**src/rtl/system_dispatch_unit.sv**
```systemverilog
// Dispatch unit: expands {base_address, stride, count} into a stream of (id, data_address) slot offers.
// Latency: first offer appears the cycle after start is sampled; one slot per cycle when out_ready stays high.
// Backpressure: the current offer holds stable while out_ready is low; abort drops the remaining slots.
module system_dispatch_unit #(
    parameter int ID_W   = 32,
    parameter int ADDR_W = 32,
    parameter int CNT_W  = 16
) (
    input  logic              clk,
    input  logic              reset,
    input  logic              start,
    input  logic              abort,
    input  logic [ADDR_W-1:0] base_address,
    input  logic [ADDR_W-1:0] stride,
    input  logic [CNT_W-1:0]  count,
    output logic              out_valid,
    input  logic              out_ready,
    output logic [ID_W-1:0]   out_id,
    output logic [ADDR_W-1:0] out_data_address,
    output logic              busy,
    output logic              done
);

    typedef enum logic [1:0] {
        IDLE  = 2'd0,
        ISSUE = 2'd1,
        DONE  = 2'd2
    } state_t;

    state_t              state, state_nxt;
    logic [CNT_W-1:0]    idx, idx_nxt;
    logic [CNT_W-1:0]    count_q, count_nxt;
    logic [ADDR_W-1:0]   stride_q, stride_nxt;
    logic [ADDR_W-1:0]   addr_q, addr_nxt;
    logic                valid_q, busy_q, done_q;
    logic                last_slot;

    assign last_slot = (idx == (count_q - CNT_W'(1)));

    always_ff @(posedge clk) begin
        if (reset) begin
            state    <= IDLE;
            idx      <= '0;
            count_q  <= '0;
            stride_q <= '0;
            addr_q   <= '0;
            valid_q  <= 1'b0;
            busy_q   <= 1'b0;
            done_q   <= 1'b0;
        end else begin
            state    <= state_nxt;
            idx      <= idx_nxt;
            count_q  <= count_nxt;
            stride_q <= stride_nxt;
            addr_q   <= addr_nxt;
            // Status outputs are registered copies of the next state.
            valid_q  <= (state_nxt == ISSUE);
            busy_q   <= (state_nxt != IDLE);
            done_q   <= (state_nxt == DONE);
        end
    end

    always_comb begin
        state_nxt  = state;
        idx_nxt    = idx;
        count_nxt  = count_q;
        stride_nxt = stride_q;
        addr_nxt   = addr_q;
        case (state)
            IDLE: begin
                // abort together with start wins and keeps the block idle.
                if (start && !abort) begin
                    count_nxt  = count;
                    stride_nxt = stride;
                    idx_nxt    = '0;
                    addr_nxt   = base_address;
                    state_nxt  = (count != '0) ? ISSUE : DONE;
                end
            end
            ISSUE: begin
                if (abort) begin
                    state_nxt = IDLE;
                end else if (out_ready) begin
                    if (last_slot) begin
                        state_nxt = DONE;
                    end else begin
                        idx_nxt  = idx + CNT_W'(1);
                        addr_nxt = addr_q + stride_q;
                    end
                end
            end
            DONE: begin
                state_nxt = IDLE;
            end
            default: begin
                state_nxt = IDLE;
            end
        endcase
    end

    assign out_valid        = valid_q;
    assign out_id           = ID_W'(idx);
    assign out_data_address = addr_q;
    assign busy             = busy_q;
    assign done             = done_q;

endmodule

```
**config.mk**
```make
export PLATFORM = ihp-sg13g2
export DESIGN_NAME = system_dispatch_unit
export DESIGN_NICKNAME = d
export VERILOG_FILES = /design/src/rtl/system_dispatch_unit.sv
export SDC_FILE = /design/constraint.sdc
export NUM_CORES = 1
export LEC_CHECK = 0
export ABC_CLOCK_PERIOD_IN_PS = 3000
export BUFFER_PORTS_ARGS = -buffer_cell sg13g2_buf_1
export CORE_MARGIN = 20
export CORE_UTILIZATION = 57
export CTS_CLUSTER_SIZE = 8
export DETAILED_ROUTE_END_ITERATION = 7
export PLACE_DENSITY = 0.82
export SKIP_LAST_GASP = 1
export SYNTH_ARGS = -nofsm -noshare
export SYNTH_HDL_FRONTEND = slang
export SYNTH_SLANG_ARGS = --single-unit
```
**constraint.sdc**
```tcl
create_clock -name clk -period 3 [get_ports clk]
set_clock_uncertainty 0.2 [all_clocks]
set_input_delay 0.9 -clock clk [delete_from_list [all_inputs] [get_ports clk]]
set_output_delay 0.9 -clock clk [all_outputs]
set_load 0.01 [all_outputs]
```
==> flow_summary.toml, run 1 <==
[routing]
via_per_inst = 5.80
first_iter_violations = 552
wire_per_inst_um = 23.5
drc = 0
firstDrtPassIters = 5
antenna_left = 0
dr_total_vias = 7067
wirelength_um = 28700

[global_route]
grt_max_degree = 17
grt_pass1_wl_um = 45100
grtUsageTotal_pct = 10.6
grt.overflow.total = 0
antenna_found_initial = 0
grt_pass1_vias = 7005

[power]
p_comb_share_pct = 10.5
max-vdd-ir-drop_mv = 10.5
internal_power_w = 0.00282
power_frac_seq_pct = 54.3
power_switching_w = 0.000704
power.share.clock_pct = 35.2
p_leak_nw = 506
power_density_mw_per_mm2 = 230
swShare_pct = 20.0

[timing]
drv_slew = 0
worst_slack_ns = 0.305
drv_fanout = 1
hold_viol = 0
fmax_mhz = 371
maxSlewHeadroom_pct = 80.6
worst_pin_slew_ns = 0.487
finalCritPeriodShare_pct = 89.8
grt_setup_unrepaired = "no"
finalSetupTns_ns = 0
layout_min_cycle_time_ns = 2.69
setup_viol = 0

[synthesis]
syn_area_mm2 = 0.0130
synth.area.top_cells = "dfrbpq_1 37%, nand2_1 8.7%, a21oi_1 8.2%, buf_1 5.6%, o21ai_1 4.5%"
seq_area_frac_synth_pct = 37.3
avgSynthCellArea_um2 = 13.3
synth_cells = 980
ys_seq_elements = 99
synth_top_area_share_pct = 37.3
synth-warning-count = 1
synth.distinct_cells = 33
synth_top_cell_by_area = "dfrbpq_1"

[worst_setup_path]
worstSetupPathType = "register to register"
path_max_fanout = 8
arrival_ns = 2.67
cp_slowest_cell = "a221oi_1"
crit_required_ns = 2.98
worstSetupStartpointType = "register"
path_common_cell = "buf_2"
end_kind = "register"
crit_chain = "nor4_2 > nand4_1 > buf_1 > nor4_2 > or4_1 > a221oi_1 > and4_1 > a221oi_1 > buf_2 > buf_2 > buf_4 > buf_2 > o21ai_1 > a22oi_1 > nor2_1"
slowest_delay_ns = 0.33

[clock_tree]
cts_sinks = 99
cts_max_path_buffers = 2
tritoncts = "done"
htree_levels = 4
path_clk_slew_ns = 0.03
cts-root-buf = "buf_8"
cts_made_buffers = 17
clk_latency_ns = 0.32
post-cts-setup-buffers = 0
cts_hold_buf = 0

[job]
drv_cap = 0

[placed_design]
dpl.hpwl_um = 22800
dpl_worst_slack_ns = 0.245
gp_congestion = 0.571
numPortBuffers = 135

[cells_and_area]
n_fill_cell = 1101
final_common_cell = "buf_1"
final_cell_mix = "199 x buf_1, 155 x nand2_1, 117 x a21oi_1, 99 x dfrbpq_1, 99 x tiehi"
drive_above_1_share_pct = 2.13
fin_nets = 1292
syn2layout_area_growth_pct = 17.8
n_antenna_cell = 0

[die]
core-area_mm2 = 0.0222
dieWidth_um = 191
die_area_mm2 = 0.0365
taps = 0
rows = 39
initial_core_util_pct = 58.5
ios = 152
dieHeight_um = 191

[hold_path]
min_path_type = "register to register"

[run_status]
violations = "fanout limit"
status = "finished with violations"
-- Yosys cell counts, drive strengths merged --
cell type and instances:
nand3 25, mux2 6, a22oi 27, xor2 31, nor2b 13, and3 10
inv 33, nand2 155, tiehi 1, a21oi 118, nor3 32, nand4 13
tielo 1, a21o 22, nand2b 17, xnor2 34, nor4 17, and2 17
and4 6, or2 12, a221oi 17, nor2 80, o21ai 64, nand3b 9
or3 9, buf 109, or4 3, dfrbpq 99
-- final timing paths --
check,start,to,slack (ns),cells past startpoint
setup reg to reg,count_q[0]$_SDFFE_PP0P_,out_data_address[12]$_SDFFE_PP0P_,0.31,15
hold reg to reg,count_q[15]$_SDFFE_PP0P_,count_q[15]$_SDFFE_PP0P_,0.12,2
setup / recovery,count_q[0]$_SDFFE_PP0P_,out_data_address[12]$_SDFFE_PP0P_,0.31,15
hold / removal,count_q[15]$_SDFFE_PP0P_,count_q[15]$_SDFFE_PP0P_,0.12,2
-- per-stage QoR --
step | util [%] | instances | hold WS [ns] | power, W | area, um2
2_1_floorplan | - | 1093 | 0.0873 | 0.00218 | 13800
3_3_place_gp | 65.2 | 1188 | 0.107 | 0.00228 | 14500
3_5_place_dp | 65.2 | 1188 | 0.112 | 0.00229 | 14500
4_1_cts | 68.9 | 1218 | 0.120 | 0.00353 | 15300
5_1_grt | 68.9 | 1218 | 0.145 | 0.00364 | 15300
6_report | 68.9 | 1218 | 0.116 | 0.00352 | 15300
-- power groups by stage --
stage | registers [W] | logic (W) | clock network [W]
floorplan | 0.00190 | 0.000274 | 0
global placement | 0.00193 | 0.000356 | 0
detailed placement | 0.00193 | 0.000363 | 0
CTS | 0.00191 | 0.000366 | 0.00126
global route | 0.00192 | 0.000415 | 0.00131
finish | 0.00191 | 0.000372 | 0.00124
-- cells by family after synthesis --
group	after synthesis	synth area share (%)
buffers and inverters	142	7.75
other	2	0.112
XOR/XNOR	65	7.26
multiplexers	6	0.838
flip-flops	99	37.3
AND/OR/NAND/NOR	418	27.7
AO/OA/AOI/OAI	248	19.0
-- registers in the layout, indices dropped and copies added (netlist names) --
signal            count
stride_q             32
state                 2
out_data_address     32
busy                  1
idx                  16
count_q              16
-- per-layer routing --
layer	global-route usage, %	wire length (um)
Metal2	27.0	15200
Metal3	16.3	12700
Metal4	0.235	749
Metal5	0	23
-- repair_timing --
action / CTS / global route
endpoints found under the setup margin: 0 / 1
hold endpoints to repair: 0 / 0
gates resized for setup: 0 / 1
-- critical path, delay by kind of cell, from the launching register on --
family | cells | cell delay (ns)
buffers and inverters | 5 | 0.74
AO/OA/AOI/OAI | 4 | 0.56
AND/OR/NAND/NOR | 6 | 0.83
flip-flops | 1 | 0.22
-- layout make-up --
cell class	count	area, um2	share of cell area (%)
Inverter	33	180	1.17
Timing Repair Buffer	204	1500	9.77
Clock buffer	17	749	4.90
Sequential cell	99	4850	31.7
Clock inverter	13	70.8	0.462
Tie cell	115	835	5.45
Multi-Input combinational cell	737	7130	46.6
Note: power is estimated with default switching activity, not from simulation.
==> run 2: changes to the inputs <==
--- a/config.mk
+++ b/config.mk
@@ -12,6 +12,7 @@
 export CTS_CLUSTER_SIZE = 8
 export DETAILED_ROUTE_END_ITERATION = 7
 export PLACE_DENSITY = 0.82
+export REMOVE_ABC_BUFFERS = 1
 export SKIP_LAST_GASP = 1
 export SYNTH_ARGS = -nofsm -noshare
 export SYNTH_HDL_FRONTEND = slang
==> run 2 against run 1 <==
Effect of this change:
- the run still ends with fanout limit unresolved
- sequential power is essentially flat
- critical path type unchanged
- first-iteration DRC count shrank 9.2%
- combinational power shrank 1%
- highest routed layer unchanged
- setup slack lost 0.056 ns
- largest cell class unchanged
- clock power is essentially flat
- maximum frequency shrank 2.0%
==> flow_summary.toml, run 2 (same netlist as run 1, synthesis figures left out) <==
[run_status]
status = "finished with violations"
violations = "fanout limit"

[power]
p_comb_share_pct = 10.5
power_frac_seq_pct = 54.7
internal_power_w = 0.00282
swShare_pct = 19.5
p_leak_nw = 495
max-vdd-ir-drop_mv = 3.34
power_density_mw_per_mm2 = 229
power_switching_w = 0.000684
power.share.clock_pct = 34.8

[worst_setup_path]
crit_required_ns = 2.97
worst-path-buf-inv = 3
path_max_fanout = 8
crit_chain = "nor4_2 > nand4_1 > nor4_2 > or4_1 > a221oi_1 > and4_1 > a221oi_1 > buf_1 > buf_2 > buf_1 > and3_1 > a21oi_1 > a21oi_1"
critPathTopFamily = "simple AND/OR/NAND/NOR gates"
end_kind = "register"
worstSetupStartpointType = "register"
worstSetupPathType = "register to register"
slowest_delay_ns = 0.29
cp_slowest_cell = "nand4_1"
arrival_ns = 2.72

[cells_and_area]
final_common_cell = "buf_1"
layout.cells.non_filler = 1219
n_antenna_cell = 0
fin_nets = 1293
multiInputGateArea_mm2 = 0.00713
n_fill_cell = 1158
drive_above_1_share_pct = 1.80
final_cell_mix = "204 x buf_1, 155 x nand2_1, 117 x a21oi_1, 99 x dfrbpq_1, 99 x tiehi"
syn2layout_area_growth_pct = 17.8
regArea_mm2 = 0.00485

[die]
dieWidth_um = 191
dieHeight_um = 191
taps = 0
ios = 152
die_area_mm2 = 0.0365
rows = 39
initial_core_util_pct = 58.5
core-area_mm2 = 0.0222

[timing]
setup_viol = 0
finalCritPeriodShare_pct = 91.7
fin_hold_ws_ns = 0.123
hold_viol = 0
drv_fanout = 1
worst_slack_ns = 0.249
fmax_mhz = 363
layout_min_cycle_time_ns = 2.75
worst_pin_slew_ns = 0.381
grt_setup_unrepaired = "no"
finalSetupTns_ns = 0
maxSlewHeadroom_pct = 84.8
drv_slew = 0

[clock_tree]
htree_levels = 4
clk_latency_ns = 0.30
cts_hold_buf = 0
cts_max_path_buffers = 2
cts_sinks = 99
cts_made_buffers = 17
post-cts-setup-buffers = 0
path_clk_slew_ns = 0.03
tritoncts = "done"
cts-root-buf = "buf_8"

[global_route]
grt_max_degree = 17
grt_pass1_wl_um = 44500
grtUsageTotal_pct = 10.5
grt_pass1_vias = 6830
grt.overflow.total = 0
antenna_found_initial = 0

[routing]
dr_wl_metal3_um = 12300
wirelength_um = 28400
wl_metal2_um = 15200
firstDrtPassIters = 5
drc = 0
antenna_left = 0
via_per_inst = 5.82
first_iter_violations = 501
dr_total_vias = 7097
wire_per_inst_um = 23.3
wl_metal4_um = 942

[placed_design]
dpl_worst_slack_ns = 0.160
dp_cells = 1189
dpl.hpwl_um = 22900
numPortBuffers = 135
gp_congestion = 0.569

[job]
drv_cap = 0

[hold_path]
min_path_type = "register to register"
==> run 2: final timing paths <==
| kind | startpoint | endpoint | slack, ns | cells past startpoint |
|---|---|---|---|---|
| setup / recovery | count_q[0]$_SDFFE_PP0P_ | out_data_address[19]$_SDFFE_PP0P_ | 0.25 | 13 |
| hold / removal | count_q[5]$_SDFFE_PP0P_ | count_q[5]$_SDFFE_PP0P_ | 0.12 | 2 |
| setup reg to reg | count_q[0]$_SDFFE_PP0P_ | out_data_address[19]$_SDFFE_PP0P_ | 0.25 | 13 |
| hold reg to reg | count_q[5]$_SDFFE_PP0P_ | count_q[5]$_SDFFE_PP0P_ | 0.12 | 2 |
==> run 2: metal layers <==
layer	track usage (%)	vias to the layer above	share of wire (%)
Metal3	16.0	208	43
Metal4	0.136	11	3.3
Metal2	27.1	3126	53
Metal1	-	3752	-
Metal5	0	-	0.25
==> run 2: stage by stage <==
stage	area (um2)	total power (W)	utilization (%)
floorplan	13000	0.00215	-
global placement	14500	0.00228	65.1
detailed placement	14500	0.00229	65.1
global route	15300	0.00362	68.9
finish	15300	0.00350	68.9
CTS	15300	0.00352	68.8
==> run 2: power groups by stage <==
stage          registers, W  clock network (W)  logic [W]
2_1_floorplan       0.00193                  0   0.000229
3_3_place_gp        0.00193                  0   0.000351
3_5_place_dp        0.00193                  0   0.000359
4_1_cts             0.00191            0.00124   0.000363
5_1_grt             0.00192            0.00129   0.000410
6_report            0.00191            0.00122   0.000368
==> run 2: final cells by class <==
| type | instances | area share [%] |
|---|---|---|
| Sequential cell | 99 | 31.7 |
| Multi-Input combinational cell | 737 | 46.6 |
| Tie cell | 115 | 5.46 |
| Timing Repair Buffer | 205 | 9.74 |
| Inverter | 33 | 1.17 |
| Clock buffer | 17 | 4.90 |
| Clock inverter | 13 | 0.463 |
==> run 2: what timing repair did <==
item,in CTS,in global routing
endpoints found under the setup margin,0,1
hold endpoints to repair,0,0
resized for setup,0,1
==> run 2: worst min-delay path: cells and delay by family (launching register included) <==
family	cells	cell delay, ns
simple gates	1	0.04
compound gates	1	0.05
flops	1	0.19
==> run 3: changes to the inputs <==
--- a/config.mk
+++ b/config.mk
@@ -6,7 +6,7 @@
 export NUM_CORES = 1
 export LEC_CHECK = 0
 export ABC_CLOCK_PERIOD_IN_PS = 3000
-export BUFFER_PORTS_ARGS = -buffer_cell sg13g2_buf_1
+export BUFFER_PORTS_ARGS = -buffer_cell sg13g2_buf_2
 export CORE_MARGIN = 20
 export CORE_UTILIZATION = 57
 export CTS_CLUSTER_SIZE = 8
==> run 3 against run 2 <==
Effect of this change:
- the run still ends with fanout limit unresolved
- power grew 0.57%
- critical path depth shrank 1
- via count shrank 0.94%
- cell area grew 1.7%
- first-iteration DRC count shrank 9.4%
- sequential share of layout area shrank 0.53 points
- largest cell class unchanged
- highest routed layer is now Metal4
==> flow_summary.toml, run 3 (same netlist as run 1, synthesis figures left out) <==
[run_status]
status = "finished with violations"
violations = "fanout limit"

[global_route]
grt_pass1_wl_um = 44400
grt.overflow.total = 0
antenna_found_initial = 0
grt_max_degree = 17
grt_pass1_vias = 6934
grtUsageTotal_pct = 10.5

[timing]
drv_slew = 0
fmax_mhz = 367
maxSlewHeadroom_pct = 80.9
setup_viol = 0
grt_setup_unrepaired = "no"
hold_viol = 0
drv_fanout = 1
worst_pin_slew_ns = 0.479
layout_min_cycle_time_ns = 2.72
finalCritPeriodShare_pct = 90.8

[power]
power_switching_w = 0.000686
internal_power_w = 0.00283
power_density_mw_per_mm2 = 226
power.share.clock_pct = 34.6
total_power_w = 0.00352
swShare_pct = 19.5
max-vdd-ir-drop_mv = 4.12
p_comb_share_pct = 11.0
p_leak_nw = 486
power_frac_seq_pct = 54.4

[placed_design]
dp_cells = 1189
gp_congestion = 0.570
dpl.hpwl_um = 22800
numPortBuffers = 135

[die]
initial_core_util_pct = 58.5
core-area_mm2 = 0.0222
dieHeight_um = 191
taps = 0
die_area_mm2 = 0.0365
ios = 152
rows = 39
dieWidth_um = 191

[routing]
first_iter_violations = 454
wirelength_um = 28700
wire_per_inst_um = 23.5
drc = 0
via_per_inst = 5.76
antenna_left = 0
firstDrtPassIters = 4
dr_total_vias = 7030

[cells_and_area]
final_cell_mix = "155 x nand2_1, 140 x buf_2, 118 x a21oi_1, 99 x dfrbpq_1, 99 x tiehi"
regArea_mm2 = 0.00485
drive_above_1_share_pct = 13.1
syn2layout_area_growth_pct = 19.8
multiInputGateArea_mm2 = 0.00712
n_antenna_cell = 0
layout.cells.non_filler = 1221
n_fill_cell = 1141
fin_nets = 1295
final_common_cell = "nand2_1"

[clock_tree]
path_clk_slew_ns = 0.03
cts_made_buffers = 17
htree_levels = 4
tritoncts = "done"
post_cts_resized = 0
cts_sinks = 99
cts_max_path_buffers = 2
cts-root-buf = "buf_8"
clk_latency_ns = 0.30
cts_hold_buf = 0

[worst_setup_path]
arrival_ns = 2.69
worstSetupPathType = "register to register"
crit_required_ns = 2.97
end_kind = "register"
worstSetupStartpointType = "register"
path_max_fanout = 6

[job]
drv_cap = 0

[hold_path]
min_path_type = "register to register"
==> run 3: stage by stage <==
stage,area (um2),util [%],setup WS [ns],TNS [ns],hold WS (ns)
floorplan,13000,-,-2.73,-133.38,0.0808
global placement,14700,66.3,0.315,0,0.107
detailed placement,14700,66.3,0.217,0,0.115
CTS,15500,69.9,0.176,0,0.123
global route,15600,70.0,0.0136,0,0.144
finish,15600,70.0,0.276,0,0.118
==> run 3: repair_timing <==
item / in CTS / in global routing
setup endpoints to repair: 0 / 6
hold endpoints to repair: 0 / 0
setup buffers: 0 / 2
==> run 3: path summary, 6_finish.rpt <==
path                       startpoint                           endpoint  slack [ns]  cells after the start
max          stride_q[0]$_SDFFE_PP0P_  out_data_address[31]$_SDFFE_PP0P_        0.28                     12
min           count_q[5]$_SDFFE_PP0P_            count_q[5]$_SDFFE_PP0P_        0.12                      2
max reg2reg  stride_q[0]$_SDFFE_PP0P_  out_data_address[31]$_SDFFE_PP0P_        0.28                     12
min reg2reg   count_q[5]$_SDFFE_PP0P_            count_q[5]$_SDFFE_PP0P_        0.12                      2
==> run 3: cell type report <==
class                   count  share of cell area, %
clock buffers              17                   4.82
clock inverters            13                  0.455
inverters                  33                   1.15
multi-input cells         737                   45.8
flip-flops and latches     99                   31.2
tie cells                 115                   5.36
repair buffers            207                   11.3
==> run 3: power by group through the flow <==
| stage | logic [W] | registers [W] | clock network, W |
|---|---|---|---|
| 2_1_floorplan | 0.000229 | 0.00193 | 0 |
| 6_report | 0.000389 | 0.00191 | 0.00122 |
| 5_1_grt | 0.000433 | 0.00192 | 0.00128 |
| 3_5_place_dp | 0.000377 | 0.00193 | 0 |
| 3_3_place_gp | 0.000368 | 0.00193 | 0 |
| 4_1_cts | 0.000382 | 0.00191 | 0.00124 |
==> run 3: metal layers <==
metal / up-vias / wire (um) / global-route usage (%)
Metal5: - / 0 / 0
Metal4: 0 / 933 / 0.272
Metal3: 169 / 12700 / 16.6
Metal2: 3101 / 15000 / 26.2
Metal1: 3760 / - / -
==> run 3: critical path: stages, from the launching register on <==
cell	delay, ns
dfrbpq_1	0.22
a22oi_1	0.11
o21ai_1	0.23
a221oi_1	0.18
or3_1	0.21
a21oi_1	0.26
o21ai_1	0.17
a221oi_1	0.28
or2_1	0.19
a221oi_1	0.06
nor4_1	0.21
mux2_1	0.21
a21oi_1	0.07
